**src/rtl/timer_slot_ctl.sv**
```systemverilog
`default_nettype none
// +--------------------------------------------------------------------------+
// | Module   : timer_slot_ctl                                                |
// | Purpose  : Shares one free-running cycle counter among NUM_SLOTS          |
// |            software timers. Each accepted command (START/STOP/READ/CLEAR) |
// |            returns a timestamp or accumulated elapsed cycles one cycle    |
// |            later through a single output register.                        |
// | Ports    : clock, resetn (sync, active-low)                               |
// |            ivalid/oready   - command handshake (opcode[1:0], slot)        |
// |            ovalid/iready   - result handshake (result[CNT_W-1:0])         |
// | Options  : TIMER_SAT_EN - accumulator add saturates at all-ones instead   |
// |            of wrapping modulo 2^CNT_W.                                    |
// | Revision : 1.0 - initial release                                          |
// +--------------------------------------------------------------------------+
module timer_slot_ctl #(
  parameter int NUM_SLOTS = 4,
  parameter int CNT_W     = 32
) (
  input  logic             clock,
  input  logic             resetn,
  input  logic             ivalid,
  output logic             oready,
  input  logic [31:0]      opcode,
  input  logic [31:0]      slot,
  output logic             ovalid,
  input  logic             iready,
  output logic [CNT_W-1:0] result
);

  localparam logic [1:0]       OP_START = 2'd0;
  localparam logic [1:0]       OP_STOP  = 2'd1;
  localparam logic [1:0]       OP_READ  = 2'd2;
  localparam logic [CNT_W-1:0] ALL_ONES = {CNT_W{1'b1}};

  logic [CNT_W-1:0]     cnt;
  logic [CNT_W-1:0]     stamp [NUM_SLOTS];
  logic [CNT_W-1:0]     accum [NUM_SLOTS];
  logic [NUM_SLOTS-1:0] run;

  logic                 accept;
  logic                 slot_ok;
  logic [1:0]           op;
  logic [NUM_SLOTS-1:0] sel;
  logic [CNT_W-1:0]     cur_stamp;
  logic [CNT_W-1:0]     cur_accum;
  logic                 cur_run;
  logic [CNT_W-1:0]     elapsed;
  logic [CNT_W-1:0]     run_el;
  logic [CNT_W-1:0]     total;
  logic [CNT_W-1:0]     next_result;
  logic                 unused_opcode_bits;

  assign oready  = !ovalid || iready;
  assign accept  = ivalid && oready;
  assign op      = opcode[1:0];
  assign slot_ok = slot < 32'(NUM_SLOTS);

  // Upper opcode bits carry no meaning.
  assign unused_opcode_bits = ^opcode[31:2];

  // Select the addressed slot by full-width compare so out-of-range slot
  // values never alias onto a real slot.
  always_comb begin
    sel       = '0;
    cur_stamp = '0;
    cur_accum = '0;
    cur_run   = 1'b0;
    for (int i = 0; i < NUM_SLOTS; i++) begin
      if (slot == 32'(i)) begin
        sel[i]    = 1'b1;
        cur_stamp = stamp[i];
        cur_accum = accum[i];
        cur_run   = run[i];
      end
    end
  end

  // Modular subtraction keeps one run period correct across a counter wrap.
  assign elapsed = cnt - cur_stamp;
  assign run_el  = cur_run ? elapsed : {CNT_W{1'b0}};

`ifdef TIMER_SAT_EN
  logic [CNT_W:0] raw_sum;
  assign raw_sum = {1'b0, cur_accum} + {1'b0, run_el};
  // Once at all-ones any further non-zero add carries, so it stays pinned.
  assign total   = raw_sum[CNT_W] ? ALL_ONES : raw_sum[CNT_W-1:0];
`else
  assign total   = cur_accum + run_el;
`endif

  // STOP on an idle slot and READ share the same sum: run_el is zero when idle.
  always_comb begin
    next_result = '0;
    if (!slot_ok) begin
      next_result = ALL_ONES;
    end else begin
      case (op)
        OP_START: next_result = cnt;
        OP_STOP:  next_result = total;
        OP_READ:  next_result = total;
        default:  next_result = '0;
      endcase
    end
  end

  // Counter and output register.
  always_ff @(posedge clock) begin
    if (!resetn) begin
      cnt    <= {{(CNT_W-1){1'b0}}, 1'b1};
      ovalid <= 1'b0;
      result <= '0;
    end else begin
      cnt <= cnt + 1'b1;
      if (accept) begin
        ovalid <= 1'b1;
        result <= next_result;
      end else if (iready) begin
        ovalid <= 1'b0;
      end
    end
  end

  // Slot state. Updates land on the same edge the result is registered, so
  // a following command to the same slot sees the new state with no bubble.
  always_ff @(posedge clock) begin
    if (!resetn) begin
      for (int i = 0; i < NUM_SLOTS; i++) begin
        stamp[i] <= '0;
        accum[i] <= '0;
      end
      run <= '0;
    end else if (accept) begin
      for (int i = 0; i < NUM_SLOTS; i++) begin
        if (sel[i]) begin
          case (op)
            OP_START: begin
              if (!run[i]) begin
                stamp[i] <= cnt;
                run[i]   <= 1'b1;
              end
            end
            OP_STOP: begin
              if (run[i]) begin
                accum[i] <= total;
                run[i]   <= 1'b0;
              end
            end
            OP_READ: begin
            end
            default: begin
              accum[i] <= '0;
              run[i]   <= 1'b0;
            end
          endcase
        end
      end
    end
  end

endmodule
`default_nettype wire

```
**config.mk**
```make
export PLATFORM = asap7
export DESIGN_NAME = timer_slot_ctl
export DESIGN_NICKNAME = d
export VERILOG_FILES = /design/src/rtl/timer_slot_ctl.sv
export SDC_FILE = /design/constraint.sdc
export NUM_CORES = 1
export LEC_CHECK = 0
export BUFFER_PORTS_ARGS = -buffer_cell BUFx2_ASAP7_75t_R
export CORE_ASPECT_RATIO = 1.25
export CORE_UTILIZATION = 50
export CORNER = BC
export CTS_BUF_LIST = BUFx4_ASAP7_75t_R
export DETAILED_ROUTE_END_ITERATION = 16
export PLACE_DENSITY = 0.79
export REMOVE_ABC_BUFFERS = 1
export SYNTH_ARGS = -nofsm -noshare
export SYNTH_HDL_FRONTEND = slang
export SYNTH_SLANG_ARGS = --single-unit
```
**constraint.sdc**
```tcl
# times in ps, capacitances in fF
create_clock -name clock -period 1220 [get_ports clock]
set_input_delay 61 -clock clock [delete_from_list [all_inputs] [get_ports clock]]
set_output_delay 61 -clock clock [all_outputs]
set_load 10 [all_outputs]
```
**Word-level counts from Yosys, hierarchy flattened**

Memories as Yosys holds them, arrays and structs flattened.
Cells that the tools add are included.

- Eq/ne operators: 5
- Bitwise gates (word level): 13
- Multiplexer cells: 100
- Magnitude comparators: 1
- Reduce and logical (&&, ||, !) cells: 12
- $add $sub $neg: 3

Operator list:

| cell | count |
|---|---|
| $mux 32 | 22 |
| $mux 1 | 76 |
| $eq 32x2->1 const B | 2 |
| $pmux 32 s2 | 1 |
| $add 32x1->32 const B | 1 |
| $add 32x32->32 | 1 |
| $eq 32x1->1 const B | 1 |
| $logic_not 32->1 | 1 |
| $lt 32x3->1 const B | 1 |
| $sub 32x32->32 | 1 |
| $or 1x1->1 | 12 |
| $reduce_and 3->1 | 4 |
| $reduce_or 3->1 | 1 |
| $eq 2x1->1 const B | 1 |
| $eq 2x2->1 const B | 1 |
| $logic_not 2->1 | 1 |
| $pmux 1 s2 | 1 |
| $reduce_bool 2->1 | 1 |
| $reduce_or 2->1 | 1 |
| $logic_and 1x1->1 | 1 |
| $logic_not 1->1 | 1 |
| $logic_or 1x1->1 | 1 |
| $not 1->1 | 1 |

- Bits in writable memories: 256
- Input bits: 68
- Output and inout port bits: 34
- Register bits: 69
- Logic and storage cells: 143
- Memories kept: 2

Memory list:

| name | depth | bits a word | rd ports | clocked after Yosys merged registers in | write ports | RTL line | text |
|---|---|---|---|---|---|---|---|
| accum | 4 | 32 | 4 | 0 | 4 | 37 | `logic [CNT_W-1:0] accum [NUM_SLOTS];` |
| stamp | 4 | 32 | 4 | 0 | 4 | 36 | `logic [CNT_W-1:0] stamp [NUM_SLOTS];` |

**Logic depth before layout (Yosys ltp)**

Gate-level depths: netlist of run 1.

- Depth after elaboration: 10
- Mapped depth: 25
- Gate-level depth less buffers: 23

**Least setup slack after synthesis of run 1**

OpenSTA, ideal clock, no wires.

- Path type: input to register
- From: input slot[24]
- To: register result[22]
- Buffers on the path: 3
- Library setup time: 10.1 ps
- Arrival: 640.0 ps
- Data required time: 1,209.9 ps
- Stages: 24
- Path slack: 569.9 ps
- Cell sequence: OR4x1 BUFx3 OR5x1 NOR3x1 BUFx2 AOI22x1 FAx1 AO31x2 AND3x1 OA31x2 OA211x2 BUFx3 NOR2x1 OR5x1 XOR2x2 AND2x2 OA211x2 OR3x1 AO21x1 AO221x2 XOR2x2 OA211x2 OR3x1 OA211x2

- Longest elaborated chain between the ends: 10
- Elaborated cells on any way between the ends: 22
- Classes of those cells: add/sub (2); order compare (1); eq/ne (3); mux (15); reduce/logical (1)

Ends and longest elaborated chain:

| what | RTL line | text |
|---|---|---|
| start: declaration | 24 | `input logic [31:0] slot,` |
| $logic_not 32->1 | 69 | `if (slot == 32'(i)) begin` |
| $mux 32 (4 in series) | 69 |  |
| $sub 32x32->32 | 79 | `assign elapsed = cnt - cur_stamp;` |
| $mux 32 | 80 | `assign run_el = cur_run ? elapsed : {CNT_W{1'b0}};` |
| $add 32x32->32 | 88 | `assign total = cur_accum + run_el;` |
| $pmux 32 s2 | 97 | `case (op)` |
| $mux 32 (*) | 94 | `if (!slot_ok) begin` |
| end signal: assignment | 116 | `result <= next_result;` |
| end: declaration | 27 | `output logic [CNT_W-1:0] result` |

Mark *: on every way between the ends. The rest lies on a longest branch, timed or not.
A chain may end at the register's enable or synchronous reset.

**Worst setup path in the final report of run 1**

- From: input slot[1]
- To: register result[22]

The elaborated chain is that of the path after synthesis.

==> results.toml, run 1 <==
[synthesis]
synth-async-reset-ratio = 0
yosysMostFrequentCell = "DFFHQNx1"
synth_comb_area_leader = "compound AO/OA/AOI/OAI gates"
yosys-top-cells-count = "325 x DFFHQNx1, 215 x INVx1, 208 x OR3x1, 197 x BUFx2, 180 x OAI21x1"
yosys.area_share.simple = 0.2583
synth-xor-area-share = 0.04564
synth_warnings = 1
ys_types = 51
synth_area_leaders = "DFFHQNx1 28%, OAI21x1 6.3%, OR3x1 5.4%"
syn_area_um2 = 334.2
yosysSeqAreaShare = 0.2836
avgSynthCellArea_um2 = 0.1245
synth_area_leader_cell = "DFFHQNx1"
synth_compound_area_frac = 0.3215
syn_inst = 2684
synth-main-ff-cell = "DFFHQNx1"
yosys_register_bits = 325
synth_top_area_frac = 0.2836
synthAdderAreaFrac = 0.01693

[setup_path]
cp_max_fo = 48
endpoint_kind = "flip-flop"
cp_data_required_time_ps = 1292
arrival_ps = 775
cp-start-kind = "input pin"
cp_slowest_cell = "NOR3x1"
criticalPathCategory = "in -> reg"
crit_chain = "BUFx2 > BUFx3 > OR5x1 > NOR3x1 > AOI22x1 > FAx1 > AO31x2 > AND3x1 > OA31x2 > OA211x2 > NOR2x1 > OR5x1 > XOR2x2 > AND2x2 > OA211x2 > OR3x1 > AO21x1 > AO221x2 > XOR2x2 > OA211x2 > OR3x1 > OA211x2"
slowest_delay_ps = 61
cpMostUsedCell = "OA211x2"

[sta]
fin_crit_ps = 702.8
setup_tns_ps = 0
fin_ws_ps = 517.2
worst_pin_slew_ps = 240.9
grt_setup_unrepaired = "false"
setup_violations = 0
timing.final.crit_share = 0.5761
maxSlewViolCount = 0
max_freq_ghz = 1.423
clock_skew_ps = 5.074
hold_viol_final = 0
relSlewSlack = 0.2472

[die]
fp.dieW_um = 25.12
core_um2 = 659.9
fp-row-count = 106
die_area_um2 = 776.3
die_h_um = 30.90
io_pins = 102
initial_core_util = 0.5064

[grt]
grt_use_total = 0.1232
grt_pass1_wl_um = 12420
grt_pass1_vias = 23280
grt-ovfl-total = 0
grt_max_degree = 91

[clocking]
holdBufCountCts = 1
cts_setup_buffers = 0
clockBufferDepth = 3
cts_sinks = 325
cts-resized-gates = 0
cts_root_buffer = "BUFx4"
clkTransAtPathRegs_ps = 14
cts_tree = "done"
h-tree-depth = 2
cts_buffers = 51
clk_latency_ps = 77

[routing]
ant_nets = 0
vias = 26110
drt-initial-drc-count = 737
viasPerCell = 9.108
wirelength_um = 8275
drc_errors = 0
wl_per_cell_um = 2.886
first_pass_iters = 5

[placed_design]
dpl.cell_count = 2779
hpwlAfterDp_um = 5899
gp_congestion = 0.6404
pre_cts_ws_ps = 450.7
port_buffers = 71

[final_layout]
antenna_cells = 0
final_layout_size_suffix_gt1_frac = 0.3017
instances_no_fill = 2867
area_growth_pct = 1.902
final_core_util = 0.5160
nets = 2691

[worst_hold_path]
hold_class = "in -> reg"

[run_status]
outcome = "complete, no violations"

[pwr]
powerDensity_mw_per_mm2 = 2291
peakVddDrop_v = 0.0007278
p_leak_nw = 228.7
p_total_mw = 0.7802

[job]
drv_cap = 0
cell families after synthesis:
group / count (synthesis)
AOI/OAI and AO/OA: 877
and+or+nand+nor: 923
adders and majority gates: 42
DFF: 325
xor gates and xnor gates: 95
buffers and inverters: 422
path summary, 6_finish.rpt:
path | from | cells past startpoint | end | slack, ps
hold / removal | iready | 3 | ovalid$_SDFFE_PN0P_ | 7
setup reg to reg | cnt[1]$_SDFF_PN0_ | 19 | cnt[31]$_SDFF_PN0_ | 592
hold reg to reg | accum[2][25]$_SDFFCE_PP0P_ | 1 | accum[2][25]$_SDFFCE_PP0P_ | 35
setup / recovery | slot[1] | 22 | result[22]$_SDFFE_PN0P_ | 517
registers in the layout, indices dropped and copies added (netlist names):
register,count
stamp,128
ovalid,1
run,4
result,32
accum,128
cnt,32
where the power goes:
| group | internal [mW] | switching, mW |
|---|---|---|
| Clock | 0.154 | 0.147 |
| Combinational | 0.0233 | 0.0467 |
| Sequential | 0.405 | 0.00340 |
layout make-up:
cell class                      instances  area [µm²]
Clock buffer                           79       8.063
Timing Repair Buffer                   91       6.969
Clock inverter                          8      0.4666
Multi-Input combinational cell       1937       214.6
Fill cell                            3218       319.4
Inverter                              215       9.419
Tap cell                              212       6.182
Sequential cell                       325       94.77
layer usage:
metal	GRT usage	up-vias	routed length, µm
M7	0	-	0
M6	0	0	0
M5	0.03201	0	309
M4	0.02214	237	990
M3	0.2705	1974	4259
M2	0.2698	14250	2715
M1	-	9653	-
metrics by stage:
step	hold WS (ps)	cell area (µm²)
finish	7.492	340.5
global route	1.719	340.5
CTS	3.127	340.5
detailed placement	34.88	331.9
global placement	34.38	331.9
floorplan	33.36	318.8
layout by cell type (no fill, tap or decap), types with 78 or more instances in the layout:
cell,netlist,routed
BUFx4,0,79
AO21x1,179,179
OA211x2,99,99
OAI21x1,180,180
AND2x2,120,120
INVx1,215,214
OR2x2,90,90
DFFHQNx1,325,325
NOR2x1,78,78
NAND2x1,121,121
OA21x2,93,93
OR3x1,208,208
AND3x1,132,132
critical path: cells and delay by family:
| kind | cells | cell delay [ps] |
|---|---|---|
| and+or+nand+nor | 8 | 255 |
| AOI/OAI and AO/OA | 9 | 253 |
| buffers and inverters | 2 | 71 |
| xor gates and xnor gates | 2 | 56 |
| adders and majority gates | 1 | 36 |
No activity file was read; power rests on OpenSTA's default activity.
==> run 2: changes to the inputs <==
- clock period: 1220 -> 720 ps (I/O delays scaled with it)
==> results.toml, run 2 (synthesis results as in run 1) <==
[grt]
grt_max_degree = 63
use_m4 = 0.02618
grt_util_m2 = 0.2720
grt-ovfl-total = 0
grt_use_total = 0.1261
grt_pass1_vias = 23530
busiest_layer = "M3"
gr-usage-m3 = 0.2741
grt_pass1_wl_um = 12660

[clocking]
clk_latency_ps = 79
clkTransAtPathRegs_ps = 14
h-tree-depth = 2
cts_setup_buffers = 0
cts_buffers = 53
clockBufferDepth = 3
cts_root_buffer = "BUFx4"
cts_tree = "done"
cts_sinks = 325

[routing]
first_pass_iters = 4
viasPerCell = 9.178
wirelength_um = 8501
drc_errors = 0
vias = 26580
drt-initial-drc-count = 701
ant_nets = 0
wl_per_cell_um = 2.935

[final_layout]
reg_top3 = "accum: 128 flops, stamp: 128 flops"
final_area_um2 = 343.0
final_layout_size_suffix_gt1_frac = 0.3092
antenna_cells = 0
most-common-layout-cells = "325 x DFFHQNx1, 214 x INVx1, 208 x OR3x1"
layout_commonest_cell = "DFFHQNx1"
nets = 2716
area_growth_pct = 2.644

[placed_design]
gp_congestion = 0.6624
hpwlAfterDp_um = 6220
placed_area_um2 = 333.7
port_buffers = 71

[worst_hold_path]
hold_class = "in -> reg"

[die]
io_pins = 102
fp.dieW_um = 25.12
fp-row-count = 106
die_h_um = 30.90
initial_core_util = 0.5064
core_um2 = 659.9
die_area_um2 = 776.3

[sta]
worst_pin_slew_ps = 256.7
timing.final.crit_share = 0.8461
maxSlewViolCount = 0
max_freq_ghz = 1.642
setup_violations = 0
clock_skew_ps = 5.839
setup_tns_ps = 0
relSlewSlack = 0.1978
fin_crit_ps = 609.2
hold_viol_final = 0
grt_setup_unrepaired = "false"
holdWs_ps = 11.50

[setup_path]
cp-start-kind = "flip-flop"
endpoint_kind = "flip-flop"
arrival_ps = 684
criticalPathCategory = "reg -> reg"
cp_data_required_time_ps = 795
cp_max_fo = 11
rrSetupSlack_ps = 111

[pwr]
p_leak_nw = 231.5
p_total_mw = 1.334
powerDensity_mw_per_mm2 = 3890
peakVddDrop_v = 0.001207

[job]
drv_cap = 0

[run_status]
outcome = "complete, no violations"
-- run 2: changes by cell type in the layout (fill, tap and decap cells not counted), sizes merged --
cell  delta
INV      +7
BUF     +22
-- run 2: where the power goes --
part | switching [mW] | internal, mW
combinational | 0.0838 | 0.0409
sequential | 0.00239 | 0.686
clock | 0.259 | 0.262
-- run 2: worst paths after layout --
| path | depth (start not counted) | startpoint | endpoint |
|---|---|---|---|
| max reg2reg | 22 | stamp[3][0]$_SDFFCE_PN0P_ | result[22]$_SDFFE_PN0P_ |
| min | 3 | opcode[0] | result[2]$_SDFFE_PN0P_ |
| max | 22 | stamp[3][0]$_SDFFCE_PN0P_ | result[22]$_SDFFE_PN0P_ |
| min reg2reg | 1 | accum[2][14]$_SDFFCE_PP0P_ | accum[2][14]$_SDFFCE_PP0P_ |
-- run 2: per-stage QoR --
step / instances / worst slack [ps] / util
3_3_place_gp: 2797 / 47.60 / 0.5056
3_5_place_dp: 2797 / 41.55 / 0.5056
5_1_grt: 2896 / 96.41 / 0.5198
6_report: 2896 / 110.8 / 0.5198
4_1_cts: 2896 / 114.2 / 0.5198
2_1_floorplan: 2477 / -10.66 / -
-- run 2: repair_timing --
action                    4_1_cts  5_1_grt
resized for setup               0        0
hold buffers                    6        0
hold endpoints to repair        1        0
-- run 2: critical path: stages (launching register included) --
cell	delay [ps]
DFFHQNx1	38
AND2x2	18
AO21x1	19
NAND2x1	12
AND4x1	33
INVx1	18
FAx1	33
AO31x2	29
AND3x1	27
OA31x2	33
OA211x2	37
NOR2x1	14
OR5x1	39
XOR2x2	28
AND2x2	19
OA211x2	26
OR3x1	25
AO21x1	20
AO221x2	32
XOR2x2	29
OA211x2	25
OR3x1	20
OA211x2	26
-- run 2: routing by layer --
metal / share of wire / wire, µm
M2: 0.32 / 2718
M6: 0.00024 / 2
M7: 0 / 0
M3: 0.51 / 4358
M4: 0.12 / 1060
M5: 0.042 / 361
-- run 2: layout make-up --
| cell class | count | area (µm²) |
|---|---|---|
| Multi-Input combinational cell | 1937 | 214.6 |
| Inverter | 215 | 9.419 |
| Clock inverter | 15 | 0.9331 |
| Tap cell | 212 | 6.182 |
| Clock buffer | 78 | 7.961 |
| Timing Repair Buffer | 114 | 9.083 |
| Fill cell | 3217 | 316.9 |
| Sequential cell | 325 | 94.77 |
==> run 3: changes to the inputs <==
- ABC_AREA: not set -> 1
- clock period: 720 -> 600 ps (I/O delays scaled with it)
==> results.toml, run 3 <==
[run_status]
outcome = "complete, no violations"

[grt]
grt-ovfl-total = 0
grt_max_degree = 35
grt_pass1_wl_um = 11970
grt_pass1_vias = 22620
grt_use_total = 0.1196

[routing]
drt-initial-drc-count = 461
ant_nets = 0
drc_errors = 0
wl_m4_um = 720
route.m3.wl_um = 4321
viasPerCell = 7.823
wl_per_cell_um = 2.465
wl_m2_um = 2638
vias = 25190
wirelength_um = 7936
first_pass_iters = 5

[clocking]
cts_tree = "done"
clockBufferDepth = 3
h-tree-depth = 2
clkTransAtPathRegs_ps = 15
cts_buffers = 51
cts-resized-gates = 0
cts_root_buffer = "BUFx4"
cts_sinks = 325
clk_latency_ps = 77

[synthesis]
synth_warnings = 1
syn_inst = 2910
yosys_register_bits = 325
syn_area_um2 = 343.1
yosysSeqAreaShare = 0.2762
synth_area_leader_cell = "DFFHQNx1"
synth-async-reset-ratio = 0
synth_area_leaders = "DFFHQNx1 28%, NAND2x1 8.9%, OAI21x1 7.9%"
synth-main-ff-cell = "DFFHQNx1"
yosys-top-cells-count = "544 x INVx1, 351 x NAND2x1, 325 x DFFHQNx1, 238 x NOR2x1, 233 x OAI21x1"
ys_types = 41
yosysMostFrequentCell = "INVx1"
avgSynthCellArea_um2 = 0.1179
synth_top_area_frac = 0.2762

[setup_path]
criticalPathCategory = "in -> reg"
arrival_ps = 579
slowest_delay_ps = 36
cp_data_required_time_ps = 661
cp-start-kind = "input pin"
cp_max_fo = 9
cpMostUsedCell = "NOR2x1"
crit_buf_inv = 3
reg2reg_from = "cnt[3]$_SDFF_PN0_"
worstSetupStartpoint = "slot[28]"
cp_slowest_cell = "FAx1"
endpoint_kind = "flip-flop"
rrSetupSlack_ps = 95
crit_family = "simple AND/OR/NAND/NOR gates"

[sta]
holdWs_ps = 6.496
setup_tns_ps = 0
grt_setup_unrepaired = "false"
fin_crit_ps = 518.7
clock_skew_ps = 5.316
hold_viol_final = 0
relSlewSlack = 0.3504
max_freq_ghz = 1.928
maxSlewViolCount = 0
timing.final.crit_share = 0.8645
worst_pin_slew_ps = 207.9
setup_violations = 0

[die]
io_pins = 102
fp.dieW_um = 25.43
die_area_um2 = 795.7
die_h_um = 31.29
fp-row-count = 108
initial_core_util = 0.5033
core_um2 = 681.8

[final_layout]
area_growth_pct = 4.882
final_layout_size_suffix_gt1_frac = 0.1781
final_core_util = 0.5278
antenna_cells = 0
instances_no_fill = 3220
nets = 3038
layout_commonest_cell = "INVx1"
most-common-layout-cells = "543 x INVx1, 351 x NAND2x1, 325 x DFFHQNx1"
reg_top3 = "accum: 128 flops, stamp: 128 flops"
num-fill-cells = 3544

[placed_design]
hpwlAfterDp_um = 6294
port_buffers = 71
dpl.cell_count = 3125
gp_congestion = 0.6786

[pwr]
p_leak_nw = 232.7
peakVddDrop_v = 0.001454
powerDensity_mw_per_mm2 = 4562

[worst_hold_path]
hold_class = "in -> reg"
min_from = "ivalid"

[job]
drv_cap = 0
[run 3: cell count changes in the layout (fill, tap and decap cells not counted), moves of 83 or more]
| cell | previous run | this run |
|---|---|---|
| AOI21x1 | 41 | 193 |
| OR2x2 | 90 | 6 |
| NAND2x1 | 121 | 351 |
| AND3x1 | 132 | 46 |
| NOR2x1 | 78 | 238 |
| INVx1 | 214 | 543 |
| AO21x1 | 179 | 96 |
| OA211x2 | 99 | 13 |
| OR3x1 | 208 | 5 |
[run 3: logic make-up after synthesis]
logic type,after synthesis,share of synthesized area
compound gates,916,0.3145
xor+xnor,93,0.04355
fa+ha+maj,7,0.003102
buf+inv,672,0.09726
flops,325,0.2762
simple gates,897,0.2654
[run 3: final cells by class]
type	count	area, µm²	share of cell area
clock buffers	83	8.471	0.02354
clock inverters	6	0.3499	0.0009723
inverters	554	24.42	0.06786
multi-input cells	1913	215.0	0.5974
flip-flops and latches	325	94.77	0.2633
well taps	216	6.299	0.01750
repair buffers	123	10.57	0.02937
[run 3: through the flow]
step / cell area, µm² / setup slack (ps) / total power, mW
6_report: 359.9 / 81.31 / 1.642
5_1_grt: 359.9 / 73.13 / 1.672
4_1_cts: 359.9 / 97.58 / 1.639
3_5_place_dp: 350.6 / 18.01 / 1.040
3_3_place_gp: 350.2 / 23.25 / 1.038
2_1_floorplan: 334.2 / -313.2 / 0.9989
[run 3: repair_timing]
action / 4_1_cts / 5_1_grt
endpoints found under the setup margin: 0 / 0
hold endpoints to repair: 6 / 0
hold buffers: 6 / 0
setup buffers: 0 / 0
[run 3: report_power, final]
group / internal [mW] / total (mW) / switching [mW] / leakage, nW
Combinational: 0.0574 / 0.187 / 0.130 / 173
Clock: 0.328 / 0.626 / 0.298 / 6.51
Sequential: 0.824 / 0.828 / 0.00385 / 53.4
[run 3: metal layers]
metal / vias to the layer above / part of all wire / GRT usage
M6: 2 / 0 / 0
M3: 1394 / 0.54 / 0.2772
M5: 2 / 0.032 / 0.02790
M4: 225 / 0.091 / 0.01627
M1: 9763 / - / -
M2: 13800 / 0.33 / 0.2519
M7: - / 0 / 0
[run 3: final timing paths]
kind	to	cells after the start
hold / removal	ovalid$_SDFFE_PN0P_	5
setup / recovery	accum[2][31]$_SDFFCE_PP0P_	27
setup reg to reg	cnt[31]$_SDFF_PN0_	22
hold reg to reg	accum[2][1]$_SDFFCE_PP0P_	1
[run 3: worst register-to-register path: stages, from the launching register on]
cell,delay [ps]
DFFHQNx1,46
INVx1,36
AND3x1,29
NAND2x1,15
NOR2x1,14
NAND2x1,15
NOR2x1,14
NAND2x1,15
NOR2x1,16
AND3x1,29
AND2x2,20
NAND2x1,12
NOR2x1,17
AND3x1,26
AND3x1,25
NAND2x1,14
NOR2x1,14
NAND2x1,14
NOR2x1,14
NAND2x1,17
OR5x1,48
OR4x1,34
AOI21x1,9
